File: src/rtl/cmplx_mult_pipe.sv
// Pipelined signed complex multiplier with valid/ready handshakes and a per-transaction conjugate mode.
// Optional performance counters are enabled with `define CMPLX_MULT_PERF_CNT_EN.
module cmplx_mult_pipe #(
  parameter int unsigned DWIDTH = 8,
  parameter int unsigned STAGES = 3
) (
  input  logic                  clk,
  input  logic                  rst_n,
  input  logic                  sw_rst,
  input  logic                  op_val,
  output logic                  op_rdy,
  input  logic                  op_conj,
  input  logic [4*DWIDTH-1:0]   op_data,
  output logic                  res_val,
  input  logic                  res_rdy,
`ifdef CMPLX_MULT_PERF_CNT_EN
  output logic [4*DWIDTH+3:0]   res_data,
  output logic [31:0]           perf_ops,
  output logic [31:0]           perf_stall
`else
  output logic [4*DWIDTH+3:0]   res_data
`endif
);

  localparam int unsigned PW  = 2 * DWIDTH;
  localparam int unsigned RW  = 2 * DWIDTH + 2;
  localparam int unsigned PPW = 4 * PW + 1;

  function automatic logic [PW-1:0] sext_op(input logic [DWIDTH-1:0] x);
    return {{DWIDTH{x[DWIDTH-1]}}, x};
  endfunction

  function automatic logic [RW-1:0] sext_pp(input logic [PW-1:0] x);
    return {{2{x[PW-1]}}, x};
  endfunction

  // Partial products are packed as {conj, a_im*b_re, a_re*b_im, a_im*b_im, a_re*b_re}.
  function automatic logic [2*RW-1:0] combine(input logic [PPW-1:0] pp);
    logic [RW-1:0] rr;
    logic [RW-1:0] ii;
    logic [RW-1:0] ri;
    logic [RW-1:0] ir;
    logic [RW-1:0] re;
    logic [RW-1:0] im;
    rr = sext_pp(pp[PW-1:0]);
    ii = sext_pp(pp[2*PW-1:PW]);
    ri = sext_pp(pp[3*PW-1:2*PW]);
    ir = sext_pp(pp[4*PW-1:3*PW]);
    if (pp[PPW-1]) begin
      re = rr + ii;
      im = ir - ri;
    end else begin
      re = rr - ii;
      im = ri + ir;
    end
    return {im, re};
  endfunction

  logic [DWIDTH-1:0] a_re;
  logic [DWIDTH-1:0] a_im;
  logic [DWIDTH-1:0] b_re;
  logic [DWIDTH-1:0] b_im;
  logic [PPW-1:0]    pp_in;

  assign a_re = op_data[DWIDTH-1:0];
  assign a_im = op_data[2*DWIDTH-1:DWIDTH];
  assign b_re = op_data[3*DWIDTH-1:2*DWIDTH];
  assign b_im = op_data[4*DWIDTH-1:3*DWIDTH];

  // Products of sign-extended operands are exact in PW bits, so unsigned multiply suffices.
  assign pp_in = {op_conj,
                  sext_op(a_im) * sext_op(b_re),
                  sext_op(a_re) * sext_op(b_im),
                  sext_op(a_im) * sext_op(b_im),
                  sext_op(a_re) * sext_op(b_re)};

  logic [STAGES-1:0] v;
  logic [STAGES-1:0] v_up;
  logic [STAGES-1:0] load;
  logic              init_done;
  logic              accept;

  // Load chain from the output back to stage 0; an empty stage always loads.
  always_comb begin
    logic ld;
    load = '0;
    ld   = !v[STAGES-1] || res_rdy;
    for (int unsigned k = 0; k < STAGES; k++) begin
      ld = !v[STAGES-1-k] || ld;
      load[STAGES-1-k] = ld;
    end
  end

  assign op_rdy  = init_done && !sw_rst && load[0];
  assign accept  = op_val && op_rdy;
  assign res_val = v[STAGES-1];

  always_comb begin
    v_up    = '0;
    v_up[0] = accept;
    for (int unsigned k = 1; k < STAGES; k++) begin
      v_up[k] = v[k-1];
    end
  end

  always_ff @(posedge clk or negedge rst_n) begin
    if (!rst_n) begin
      init_done <= 1'b0;
    end else begin
      init_done <= 1'b1;
    end
  end

  always_ff @(posedge clk or negedge rst_n) begin
    if (!rst_n) begin
      v <= '0;
    end else if (sw_rst) begin
      v <= '0;
    end else begin
      for (int unsigned k = 0; k < STAGES; k++) begin
        if (load[k]) begin
          v[k] <= v_up[k];
        end
      end
    end
  end

  generate
    if (STAGES == 1) begin : g_single
      logic [2*RW-1:0] res_q;

      always_ff @(posedge clk or negedge rst_n) begin
        if (!rst_n) begin
          res_q <= '0;
        end else if (sw_rst) begin
          res_q <= '0;
        end else if (accept) begin
          res_q <= combine(pp_in);
        end
      end

      assign res_data = res_q;
    end else begin : g_multi
      // Stage 0 holds partial products; stage 1 forms the sums; later stages are plain delay.
      logic [PPW-1:0]  pp_q;
      logic [2*RW-1:0] dat_q  [1:STAGES-1];
      logic [2*RW-1:0] dat_up [1:STAGES-1];

      always_ff @(posedge clk or negedge rst_n) begin
        if (!rst_n) begin
          pp_q <= '0;
        end else if (sw_rst) begin
          pp_q <= '0;
        end else if (accept) begin
          pp_q <= pp_in;
        end
      end

      always_comb begin
        dat_up[1] = combine(pp_q);
        for (int unsigned k = 2; k < STAGES; k++) begin
          dat_up[k] = dat_q[k-1];
        end
      end

      always_ff @(posedge clk or negedge rst_n) begin
        if (!rst_n) begin
          for (int unsigned k = 1; k < STAGES; k++) begin
            dat_q[k] <= '0;
          end
        end else if (sw_rst) begin
          for (int unsigned k = 1; k < STAGES; k++) begin
            dat_q[k] <= '0;
          end
        end else begin
          for (int unsigned k = 1; k < STAGES; k++) begin
            if (load[k] && v_up[k]) begin
              dat_q[k] <= dat_up[k];
            end
          end
        end
      end

      assign res_data = dat_q[STAGES-1];
    end
  endgenerate

`ifdef CMPLX_MULT_PERF_CNT_EN
  always_ff @(posedge clk or negedge rst_n) begin
    if (!rst_n) begin
      perf_ops   <= '0;
      perf_stall <= '0;
    end else if (sw_rst) begin
      perf_ops   <= '0;
      perf_stall <= '0;
    end else begin
      if (accept && (perf_ops != '1)) begin
        perf_ops <= perf_ops + 32'd1;
      end
      if (res_val && !res_rdy && (perf_stall != '1)) begin
        perf_stall <= perf_stall + 32'd1;
      end
    end
  end
`endif

endmodule

File: config.mk
export PLATFORM = ihp-sg13g2
export DESIGN_NAME = cmplx_mult_pipe
export DESIGN_NICKNAME = d
export VERILOG_FILES = /design/src/rtl/cmplx_mult_pipe.sv
export SDC_FILE = /design/constraint.sdc
export NUM_CORES = 1
export LEC_CHECK = 0
export BUFFER_PORTS_ARGS = -buffer_cell sg13g2_buf_4
export CAP_MARGIN = 20
export CORE_MARGIN = 18
export CORE_UTILIZATION = 45
export DETAILED_ROUTE_END_ITERATION = 16
export GPL_TIMING_DRIVEN = 0
export HOLD_SLACK_MARGIN = 0.12
export PLACE_DENSITY = 0.69
export RECOVER_POWER = 25
export SLEW_MARGIN = 15
export SYNTH_ARGS = -nofsm -noshare
export SYNTH_HDL_FRONTEND = slang
export SYNTH_SLANG_ARGS = --single-unit
export TNS_END_PERCENT = 30
File: constraint.sdc
create_clock -name clk -period 5.1 [get_ports clk]
set_input_delay 0.255 -clock clk [delete_from_list [all_inputs] [get_ports clk]]
set_output_delay 0.255 -clock clk [all_outputs]
set_load 0.02 [all_outputs]
; Yosys cells after proc, flatten, opt, wreduce, memory -nomap -nowiden
; Cells that the tools add are included.
[totals]
input_bits = 38
ff_bits = 141
elab_cells = 45
out_inout_bits = 38
[classes]
reduce_logical = 19
n_mul = 4
n_addsub = 4
mux = 11
[ops]
columns = cell, n
row1 = $mux 65, 2
row2 = $mux 36, 2
row3 = $mux 72, 1
row4 = $mul 8x8->16, 4
row5 = $mux 18, 2
row6 = $add 16x16->17, 2
row7 = $sub 16x16->17, 2
row8 = $reduce_bool 2->1, 6
row9 = $logic_and 1x1->1, 5
row10 = $logic_not 1->1, 4
row11 = $logic_or 1x1->1, 4
row12 = $mux 1, 3
row13 = $mux 3, 1

; Depth between registers and ports, before layout
; Gate-level depths: netlist of run 1.
[depth]
depth_word = 9
mapped_depth = 25
depth_no_buf = 18

; Least setup slack after synthesis of run 1
; Ideal clock, no wire load.
[synth_timing]
path_kind = input port to flip-flop
startpoint = in op_data[25]
endpoint = reg g_multi.pp_q[47]
path_stages = 23
required_time_ns = 4.974
arrival_time_ns = 2.654
setup_ns = 0.126
path_slack_ns = 2.320
path_buffers = 5
cell_sequence = buf_4 > buf_8 > and2_1 > buf_1 > nand2_1 > xnor2_1 > xor2_1 > xnor2_1 > a21oi_1 > o21ai_1 > nand2_2 > a221oi_1 > nor2_2 > buf_4 > a221oi_1 > or4_1 > a21o_2 > a21o_1 > buf_4 > nand2_2 > a21oi_2 > a21o_1 > o21ai_1
[synth_via]
elab_chain_len = 3
[synth_lines]
columns = element, line
row1 = from (decl), 13  ; input logic [4*DWIDTH-1:0] op_data,
row2 = $mul 8x8->16, 73  ; sext_op(a_re) * sext_op(b_im),
row3 = $mux 65, 154  ; end else if (accept) begin
row4 = $mux 65, 152  ; end else if (sw_rst) begin
row5 = to (signal assigned), 155  ; pp_q <= pp_in;
row6 = to (decl), 145  ; logic [PPW-1:0] pp_q;
; Every way passes these cells. The select of a mux whose other input is x is not followed.
; A chain may end at the register's enable or synchronous reset.

; Worst setup path in the final report of run 1
[layout_timing]
startpoint = in op_data[16]
endpoint = reg g_multi.pp_q[14]
[layout_via]
elab_chain_len = 3
[layout_lines]
columns = element, line
row1 = $mul 8x8->16, 75  ; sext_op(a_re) * sext_op(b_re)};
row2 = $mux 65, 154
row3 = $mux 65, 152
; Every way passes these cells. The select of a mux whose other input is x is not followed.

==> results.ini, run 1 <==
[run_status]
status = finished, violations left
violations = max-fanout violations

[timing]
timing.slew.headroom = 0.873
slew_violations = 0
finalSetupViolations = 0
finClkSkew_ns = 0.00643
fin_ws_ns = 1.16
min_period_ns = 3.94
fin_crit_sh = 0.772
hold_viol_final = 0
worst_pin_slew_ns = 0.317
fmax_mhz = 254
drv_fanout = 1
rsz0062_at_grt = no
finalSetupTns_ns = 0

[power_and_ir_drop]
ir_worst_vdd_uv = 6850
p_int_w = 0.00459
power.switching_w = 0.00266
combinationalPowerShare = 0.496
sw_frac_of_total = 0.367
power_density_nw_per_um2 = 172
clock_power_share = 0.258
p_leak_nw = 2820
power_frac_seq = 0.246

[detailed_routing]
vias = 21900
vias_per_cell = 6.42
firstDrtPassIters = 5
drt-metal2-wl_um = 42400
dr_wl_metal4_um = 10400
drcViolationCount = 0
drt_iter0_drc = 1543
wl_per_cell_um = 27.3
ant_nets = 0
dr_wl_metal3_um = 40000
wl_um = 93100

[floorplan]
coreArea_um2 = 83200
nWellTaps = 0
io_pins = 76
dieArea_um2 = 106000
rows = 76
die_h_um = 326
initial_core_util = 0.455
die_x_um = 326

[worst_setup_path]
worstPathArrival_ns = 4.10
cp-start-kind = input pin
path_class = in2reg
worst_r2r_path_depth = 21
cp.required_ns = 5.26
cp-end-kind = flop
path_cells = buf_8, buf_1, buf_8, buf_1, buf_8, buf_1, buf_8, buf_1, o21ai_1, a21oi_1, xnor2_1, xnor2_1, xnor2_1, nand2_2, a221oi_1, nand3b_1, nand4_1, a221oi_1, o21ai_1, a21oi_2, nor3_1, a22oi_1, nand3_1, mux2_1
worst-path-max-fanout = 8
critPathLaunch = op_data[16]
cp_slowest_cell = xnor2_1
cp_slowest_stage_delay_ns = 0.25
reg2reg_from = g_multi.pp_q[64]

[global_routing]
grtUsageTotal = 0.112
grt_start_max_net_pins = 17
grt_pass1_wl_um = 141000
antenna_found_initial = 0
grt_overflow_total = 0
grt_pass1_vias = 20900

[layout]
drive_above_1_share = 0.0883
nets = 3438
area_growth_pct = 11.2
n_antenna_cell = 0

[yosys]
synth_cell_types = 42
synth_nets = 3160
ys_seq_elements = 137
synth_cells = 3122
synth_warnings = 1
syn_area_per_cell_um2 = 12.1
syn_area_um2 = 37800
synth_seq_area_share = 0.177

[cts]
cts-root-buf = buf_16
cts-resized-gates = 0
clk_pin_slew_ns = 0.02
cts_setup_buffers = 0
clk_path_buf_depth = 3
cts_tree = done
hold_buffers = 0
htree_levels = 5
cts_buffers = 49
clock-sinks = 137
clk_latency_ns = 0.29

[placement]
dp_slack_ns = 0.883
gp_congestion = 0.506
hpwl_um = 77400
portBuffers = 47

[min_path]
min_from = op_conj
hold_depth = 3
min_path_type = in2reg

[flow_run]
cap_violations = 0

==> cell usage after synthesis, drive strengths merged <==
cell      n  area (µm²)
tiehi     1        7.26
nand3b   71         902
a221oi   35         508
nor2    243        1800
nand2   430        3210
nor3     73         677
or2      49         445
dfrbpq  137        6710
nand3    57         517
and3     16         203
xor2    137        1990
a22oi   119        1290
or4       4        58.1
or3       6        76.2
and2     80         729
nor4     16         218
nand4    36         392
a21oi   164        1540
mux2     24         435
nand2b   97         880
xnor2   382        5540
o21ai   361        3270
and4      5        72.6
buf     353        4560
inv     126         702
a21o     48         613
nor2b    52         475
==> path summary, 6_finish.rpt <==
path | slack (ns) | end
setup / recovery | 1.16 | g_multi.pp_q[14]
hold / removal | 0.18 | g_multi.pp_q[64]
setup reg to reg | 2.11 | g_multi.dat_q[69]
hold reg to reg | 0.28 | g_multi.dat_q[49]
max in group asynchronous | 3.96 | g_multi.pp_q[51]
min in group asynchronous | 0.41 | init_done
==> per-layer routing <==
layer	GRT usage	share of wire	vias to the layer above
Metal5	0.000513	0.0030	-
Metal4	0.0176	0.11	33
Metal3	0.175	0.43	1061
Metal2	0.268	0.46	9797
Metal1	-	-	11000
==> registers in the layout (all words and copies together), names as in the netlist <==
signal / cells
init_done: 1
g_multi.pp_q: 65
g_multi.dat_q: 34
res_data: 34
v: 3
==> worst max-delay path, delay by kind of cell <==
| kind | cells | cell delay [ns] |
|---|---|---|
| buf+inv | 8 | 1.35 |
| xor+xnor | 3 | 0.67 |
| mux | 1 | 0.16 |
| simple gates | 5 | 0.67 |
| compound gates | 7 | 0.97 |
==> layout by cell type (no fill, tap or decap), types with 48 or more instances in the layout <==
cell / n
inv_1: 130
a22oi_1: 119
nor2_1: 232
a21oi_1: 154
buf_8: 48
nand2_1: 405
nor3_1: 71
dfrbpq_1: 137
xor2_1: 137
or2_1: 49
o21ai_1: 361
buf_4: 78
nand3_1: 57
and2_1: 78
buf_1: 391
buf_16: 73
xnor2_1: 382
nand3b_1: 71
nand2b_1: 97
nor2b_1: 51
==> logic make-up (layout without fill, tap and decap cells) <==
| logic type | Yosys count | in the layout | synth area share |
|---|---|---|---|
| AOI/OAI and AO/OA | 727 | 727 | 0.191 |
| xor gates and xnor gates | 519 | 519 | 0.199 |
| buffers and inverters | 479 | 764 | 0.139 |
| and+or+nand+nor | 1235 | 1235 | 0.282 |
| DFF | 137 | 137 | 0.177 |
| muxes | 24 | 24 | 0.0115 |
| other | 1 | 1 | 0.000192 |
==> power by group through the flow <==
stage / registers, W / logic, W / clock network [W]
floorplan: 0.00176 / 0.00276 / 0
finish: 0.00179 / 0.00360 / 0.00187
detailed placement: 0.00180 / 0.00358 / 0
global route: 0.00180 / 0.00398 / 0.00193
CTS: 0.00179 / 0.00360 / 0.00187
global placement: 0.00179 / 0.00349 / 0
==> through the flow <==
| stage | util | hold WS [ns] | power, W | cells | instance area [µm²] |
|---|---|---|---|---|---|
| floorplan | - | 0.263 | 0.00451 | 3122 | 37800 |
| finish | 0.506 | 0.181 | 0.00725 | 3407 | 42100 |
| detailed placement | 0.479 | 0.277 | 0.00538 | 3349 | 39800 |
| global placement | 0.463 | 0.272 | 0.00528 | 3169 | 38500 |
| global route | 0.506 | 0.162 | 0.00771 | 3407 | 42100 |
| CTS | 0.506 | 0.156 | 0.00726 | 3407 | 42100 |
==> layout make-up <==
cell class,instances,area (µm²)
flip-flops and latches,137,6710
repair buffers,227,1980
multi-input cells,2505,25900
inverters,126,702
tie cells,1,7.26
plain buffers,353,4560
clock inverters,9,49.0
fillers,5027,41100
clock buffers,49,2220
No activity file was read; power rests on OpenSTA's default activity.
==> run 2, diff against run 1 <==
--- a/config.mk
+++ b/config.mk
@@ -5,6 +5,7 @@
 export SDC_FILE = /design/constraint.sdc
 export NUM_CORES = 1
 export LEC_CHECK = 0
+export ABC_AREA = 1
 export BUFFER_PORTS_ARGS = -buffer_cell sg13g2_buf_4
 export CAP_MARGIN = 20
 export CORE_MARGIN = 18
@@ -12,7 +13,7 @@
 export DETAILED_ROUTE_END_ITERATION = 16
 export GPL_TIMING_DRIVEN = 0
 export HOLD_SLACK_MARGIN = 0.12
-export PLACE_DENSITY = 0.69
+export PLACE_DENSITY = 0.7
 export RECOVER_POWER = 25
 export SLEW_MARGIN = 15
 export SYNTH_ARGS = -nofsm -noshare
==> constraint.sdc (replaced) <==
create_clock -name clk -period 3.9 [get_ports clk]
set_input_delay 0.195 -clock clk [delete_from_list [all_inputs] [get_ports clk]]
set_output_delay 0.195 -clock clk [all_outputs]
set_load 0.02 [all_outputs]
==> results.ini, run 2 <==
[detailed_routing]
ant_nets = 0
vias = 18000
drt_iter0_drc = 1133
wl_um = 72700
vias_per_cell = 5.94
firstDrtPassIters = 5
wl_per_cell_um = 24.0
drcViolationCount = 0

[timing]
fmax_mhz = 324
timing.slew.headroom = 0.851
worst_pin_slew_ns = 0.375
slew_violations = 0
finalSetupTns_ns = 0
fin_crit_sh = 0.791
min_period_ns = 3.09
hold_viol_final = 0
finalSetupViolations = 0
finClkSkew_ns = 0.00571
rsz0062_at_grt = no
drv_fanout = 1

[floorplan]
io_pins = 76
dieArea_um2 = 93800
initial_core_util = 0.454
nWellTaps = 0
rows = 71
die_x_um = 306
coreArea_um2 = 72400
die_h_um = 306

[cts]
cts_tree = done
htree_levels = 5
clk_pin_slew_ns = 0.02
clk_path_buf_depth = 3
clk_latency_ns = 0.36
cts_buffers = 49
clock-sinks = 137
cts-root-buf = buf_8

[placement]
portBuffers = 46
dpl_cell_area_um2 = 34300
hpwl_um = 61400
gp_congestion = 0.479

[global_routing]
grt_overflow_total = 0
grt_start_max_net_pins = 17
antenna_found_initial = 0
grt_pass1_wl_um = 111000
grtUsageTotal = 0.0996
grt_pass1_vias = 16900

[power_and_ir_drop]
power_frac_seq = 0.283
combinationalPowerShare = 0.502
ir_worst_vdd_uv = 10000
power_density_nw_per_um2 = 225
power.switching_w = 0.00297
p_leak_nw = 2490
sw_frac_of_total = 0.370
clock_power_share = 0.215
p_int_w = 0.00507

[yosys]
synth_seq_area_share = 0.204
syn_area_um2 = 32900
yosys.area.top_type = dfrbpq_1
syn_area_per_cell_um2 = 11.6
yosysMostFrequentCell = nand2_1
synth_cells = 2823
synth_cell_types = 32
ys_seq_elements = 137
synth_nets = 2861
synthFlopType = dfrbpq_1
synth_warnings = 1
synthTopCellsByArea = dfrbpq_1 20%, xnor2_1 13%, nand2_1 11%, o21ai_1 6.6%, xor2_1 6.1%
synth_common_cells = 520 x nand2_1, 320 x inv_1, 290 x xnor2_1
synth_top_area_frac = 0.204

[run_status]
status = finished, violations left
violations = max-fanout violations

[layout]
nets = 3060
drive_above_1_share = 0.133
largest_register_ffs = 65
mostFrequentLayoutCells = 520 x nand2_1, 329 x inv_1, 290 x xnor2_1
final_common_cell = nand2_1
postLayoutCellArea_um2 = 35800
area_growth_pct = 9.02
regMostFlops = g_multi.pp_q
n_fill_cell = 4451
n_antenna_cell = 0

[worst_setup_path]
cp.required_ns = 4.14
path_class = in2reg
worst-path-max-fanout = 8
cp-start-kind = input pin
cp-end-kind = flop
worstPathArrival_ns = 3.32

[flow_run]
cap_violations = 0

[min_path]
min_path_type = in2reg

## run 2: cell count changes in the layout (fill, tap and decap cells not counted), moves of 41 or more
cell      delta
buf_1      -215
inv_1      +199
nand2_2    +125
o21ai_1    -123
nand2_1    +115
a22oi_1    -110
nand3_1    +110
xnor2_1     -92
nor2_1      -50
nand3b_1    -47
or2_1       -41
## run 2: through the flow
| stage | instances | util | setup WS, ns | hold slack [ns] | total power, W |
|---|---|---|---|---|---|
| 2_1_floorplan | 2823 | - | 1.57 | 0.268 | 0.00559 |
| 3_3_place_gp | 2869 | 0.463 | 0.986 | 0.277 | 0.00614 |
| 3_5_place_dp | 2970 | 0.473 | 0.484 | 0.281 | 0.00628 |
| 4_1_cts | 3029 | 0.495 | 0.862 | 0.126 | 0.00803 |
| 5_1_grt | 3029 | 0.495 | 0.558 | 0.124 | 0.00859 |
| 6_report | 3029 | 0.495 | 0.813 | 0.142 | 0.00805 |
## run 2: area by class of cell
| type | count | area, µm² | share of cell area |
|---|---|---|---|
| sequential | 137 | 6710 | 0.187 |
| clock inverter | 9 | 49.0 | 0.00137 |
| tie | 1 | 7.26 | 0.000203 |
| multi-input combinational | 2187 | 21700 | 0.605 |
| inverter | 343 | 1970 | 0.0551 |
| clock buffer | 49 | 1500 | 0.0420 |
| buffer | 155 | 2500 | 0.0698 |
| timing repair buffer | 148 | 1410 | 0.0394 |
## run 2: cell families (layout without fill, tap and decap cells)
group | after synthesis | in the layout | synth area share
buf+inv | 498 | 704 | 0.136
xor+xnor | 429 | 429 | 0.190
flops | 137 | 137 | 0.204
other cells | 1 | 1 | 0.000221
compound gates | 469 | 469 | 0.139
simple gates | 1289 | 1289 | 0.331
## run 2: critical path, stage by stage
cell     delay, ns
buf_16        0.05
buf_1         0.21
buf_8         0.15
buf_1         0.29
nand2_2       0.12
xnor2_1       0.13
inv_1         0.05
a21oi_1       0.11
xnor2_1       0.13
xor2_1        0.17
xor2_1        0.17
xor2_1        0.18
xor2_1        0.18
xnor2_1       0.17
xnor2_1       0.16
nand2_2       0.15
nand2_2       0.08
nand2_2       0.05
nand2_2       0.06
nand3_1       0.09
nand2_2       0.06
nand2_2       0.06
nand3_1       0.05
nand3_1       0.20
nand2_1       0.06
## run 2: metal layers
layer,GRT usage,up-vias,routed length (µm)
Metal1,-,9313,-
Metal2,0.249,7994,36100
Metal3,0.151,670,30200
Metal4,0.00987,22,6220
Metal5,0,-,159
## run 2: power by group through the flow
| stage | Combinational, W | Sequential [W] | Clock [W] |
|---|---|---|---|
| global route | 0.00449 | 0.00229 | 0.00181 |
| global placement | 0.00385 | 0.00229 | 0 |
| finish | 0.00404 | 0.00228 | 0.00173 |
| floorplan | 0.00331 | 0.00228 | 0 |
| detailed placement | 0.00399 | 0.00229 | 0 |
| CTS | 0.00401 | 0.00228 | 0.00174 |
## run 2: final timing paths
| check | from | end | slack [ns] | cells after the start |
|---|---|---|---|---|
| worst max-delay path | op_data[10] | g_multi.pp_q[30] | 0.81 | 25 |
| worst min register to register | g_multi.dat_q[42] | res_data[6] | 0.28 | 2 |
| worst min-delay path | op_data[0] | g_multi.pp_q[0] | 0.14 | 4 |
| min in group asynchronous | rst_n | g_multi.pp_q[64] | 0.21 | 2 |
| max in group asynchronous | rst_n | res_data[2] | 2.97 | 5 |
| worst max register to register | g_multi.pp_q[64] | g_multi.dat_q[70] | 1.23 | 26 |
## run 2: timing repair
item | 4_1_cts | 5_1_grt
setup buffers | 0 | 0
hold buffers | 1 | 0
gates resized for setup | 0 | 0
hold endpoints to repair | 1 | 0
==> run 3, diff against run 2 <==
==> constraint.sdc (replaced) <==
create_clock -name clk -period 3.19 [get_ports clk]
set_input_delay 0.1595 -clock clk [delete_from_list [all_inputs] [get_ports clk]]
set_output_delay 0.1595 -clock clk [all_outputs]
set_load 0.02 [all_outputs]
==> results.ini, run 3 (synthesized netlist as in run 2, its figures left out) <==
[power_and_ir_drop]
sw_frac_of_total = 0.370
power.switching_w = 0.00364
combinationalPowerShare = 0.502
p_int_w = 0.00620
p_leak_nw = 2490
power_frac_seq = 0.283
power_density_nw_per_um2 = 275
clock_power_share = 0.215
ir_worst_vdd_uv = 12200

[cts]
clk_latency_ns = 0.36
htree_levels = 5
clock-sinks = 137
clk_pin_slew_ns = 0.02
cts_buffers = 49
cts_tree = done
clk_path_buf_depth = 3
cts-root-buf = buf_8

[layout]
multiInputGateArea_um2 = 21700
mostFrequentLayoutCells = 520 x nand2_1, 329 x inv_1, 290 x xnor2_1
drive_above_1_share = 0.136
final_common_cell = nand2_1
nets = 3062
regMostFlops = g_multi.pp_q
final_core_util = 0.495
area_growth_pct = 9.17
n_fill_cell = 4450
regArea_um2 = 6710
largest_register_ffs = 65
n_antenna_cell = 0

[global_routing]
grt_start_max_net_pins = 17
grt_pass1_wl_um = 111000
grtUsageTotal = 0.0997
antenna_found_initial = 0
grt_pass1_vias = 16900
grt_overflow_total = 0

[timing]
drv_fanout = 1
fin_hold_ws_ns = 0.176
hold_viol_final = 0
rsz0062_at_grt = no
slew_violations = 0
fin_crit_sh = 0.921
finalSetupViolations = 0
finClkSkew_ns = 0.00532
worst_pin_slew_ns = 0.385
timing.slew.headroom = 0.847
fin_ws_ns = 0.253
fmax_mhz = 340
min_period_ns = 2.94

[worst_setup_path]
cpMostUsedCell = nand2_2
cp-end-kind = flop
cp_slowest_cell = dlygate4sd3_1
worstPathArrival_ns = 3.18
path_class = in2reg
worst_r2r_path_depth = 26
cp.required_ns = 3.44
worst-path-max-fanout = 8
cp-start-kind = input pin
cp_slowest_stage_delay_ns = 0.38

[flow_run]
cap_violations = 0

[floorplan]
io_pins = 76
coreArea_um2 = 72400
dieArea_um2 = 93800
die_h_um = 306
rows = 71
die_x_um = 306
nWellTaps = 0
initial_core_util = 0.454

[detailed_routing]
drcViolationCount = 0
ant_nets = 0
wl_um = 72600
wl_per_cell_um = 24.0
vias = 17900
firstDrtPassIters = 5
vias_per_cell = 5.92
drt_iter0_drc = 1103

[min_path]
min_path_type = in2async

[placement]
portBuffers = 46
hpwl_um = 61400
dp_slack_ns = -0.190
gp_congestion = 0.479

[run_status]
violations = max-fanout violations
status = finished, violations left

## run 3: layout make-up
class / count / share of cell area
Clock buffer: 49 / 0.0419
Clock inverter: 9 / 0.00137
Inverter: 343 / 0.0550
Buffer: 155 / 0.0697
Tie cell: 1 / 0.000202
Multi-Input combinational cell: 2187 / 0.604
Sequential cell: 137 / 0.187
Timing Repair Buffer: 150 / 0.0407
## run 3: through the flow
step,power [W],cell area [µm²],instances,TNS [ns]
2_1_floorplan,0.00683,32900,2823,0
3_3_place_gp,0.00751,33500,2869,0
3_5_place_dp,0.00768,34300,2970,-1.72
4_1_cts,0.00981,35900,3031,0
5_1_grt,0.0105,35900,3031,0
6_report,0.00985,35900,3031,0
## run 3: worst paths after layout
path | startpoint | end | slack, ns
max reg2reg | g_multi.pp_q[64] | g_multi.dat_q[70] | 0.53
min reg2reg | g_multi.dat_q[42] | res_data[6] | 0.28
max | op_data[0] | g_multi.pp_q[14] | 0.25
max in group asynchronous | rst_n | res_data[2] | 2.29
min in group clk | op_data[8] | g_multi.pp_q[50] | 0.18
min | rst_n | g_multi.pp_q[64] | 0.18
## run 3: per-layer routing
metal	track usage	part of all wire	wire, µm
Metal5	0	0.0011	83
Metal4	0.00987	0.078	5660
Metal3	0.151	0.42	30200
Metal2	0.249	0.51	36700
## run 3: critical path: cells and delay by family
family | cells | cell delay [ns]
and+or+nand+nor | 21 | 1.64
buffers and inverters | 4 | 0.72
xor gates and xnor gates | 4 | 0.68
## run 3: power by group through the flow
stage / combinational [W] / clock [W] / sequential, W
2_1_floorplan: 0.00404 / 0 / 0.00279
3_3_place_gp: 0.00471 / 0 / 0.00280
3_5_place_dp: 0.00488 / 0 / 0.00281
4_1_cts: 0.00490 / 0.00212 / 0.00279
5_1_grt: 0.00549 / 0.00221 / 0.00280
6_report: 0.00494 / 0.00212 / 0.00279
## run 3: what timing repair did
item	in CTS	in global routing
gates resized for setup	0	9
hold buffers	3	0
setup buffers	0	0
hold endpoints to repair	5	0
endpoints found under the setup margin	0	11
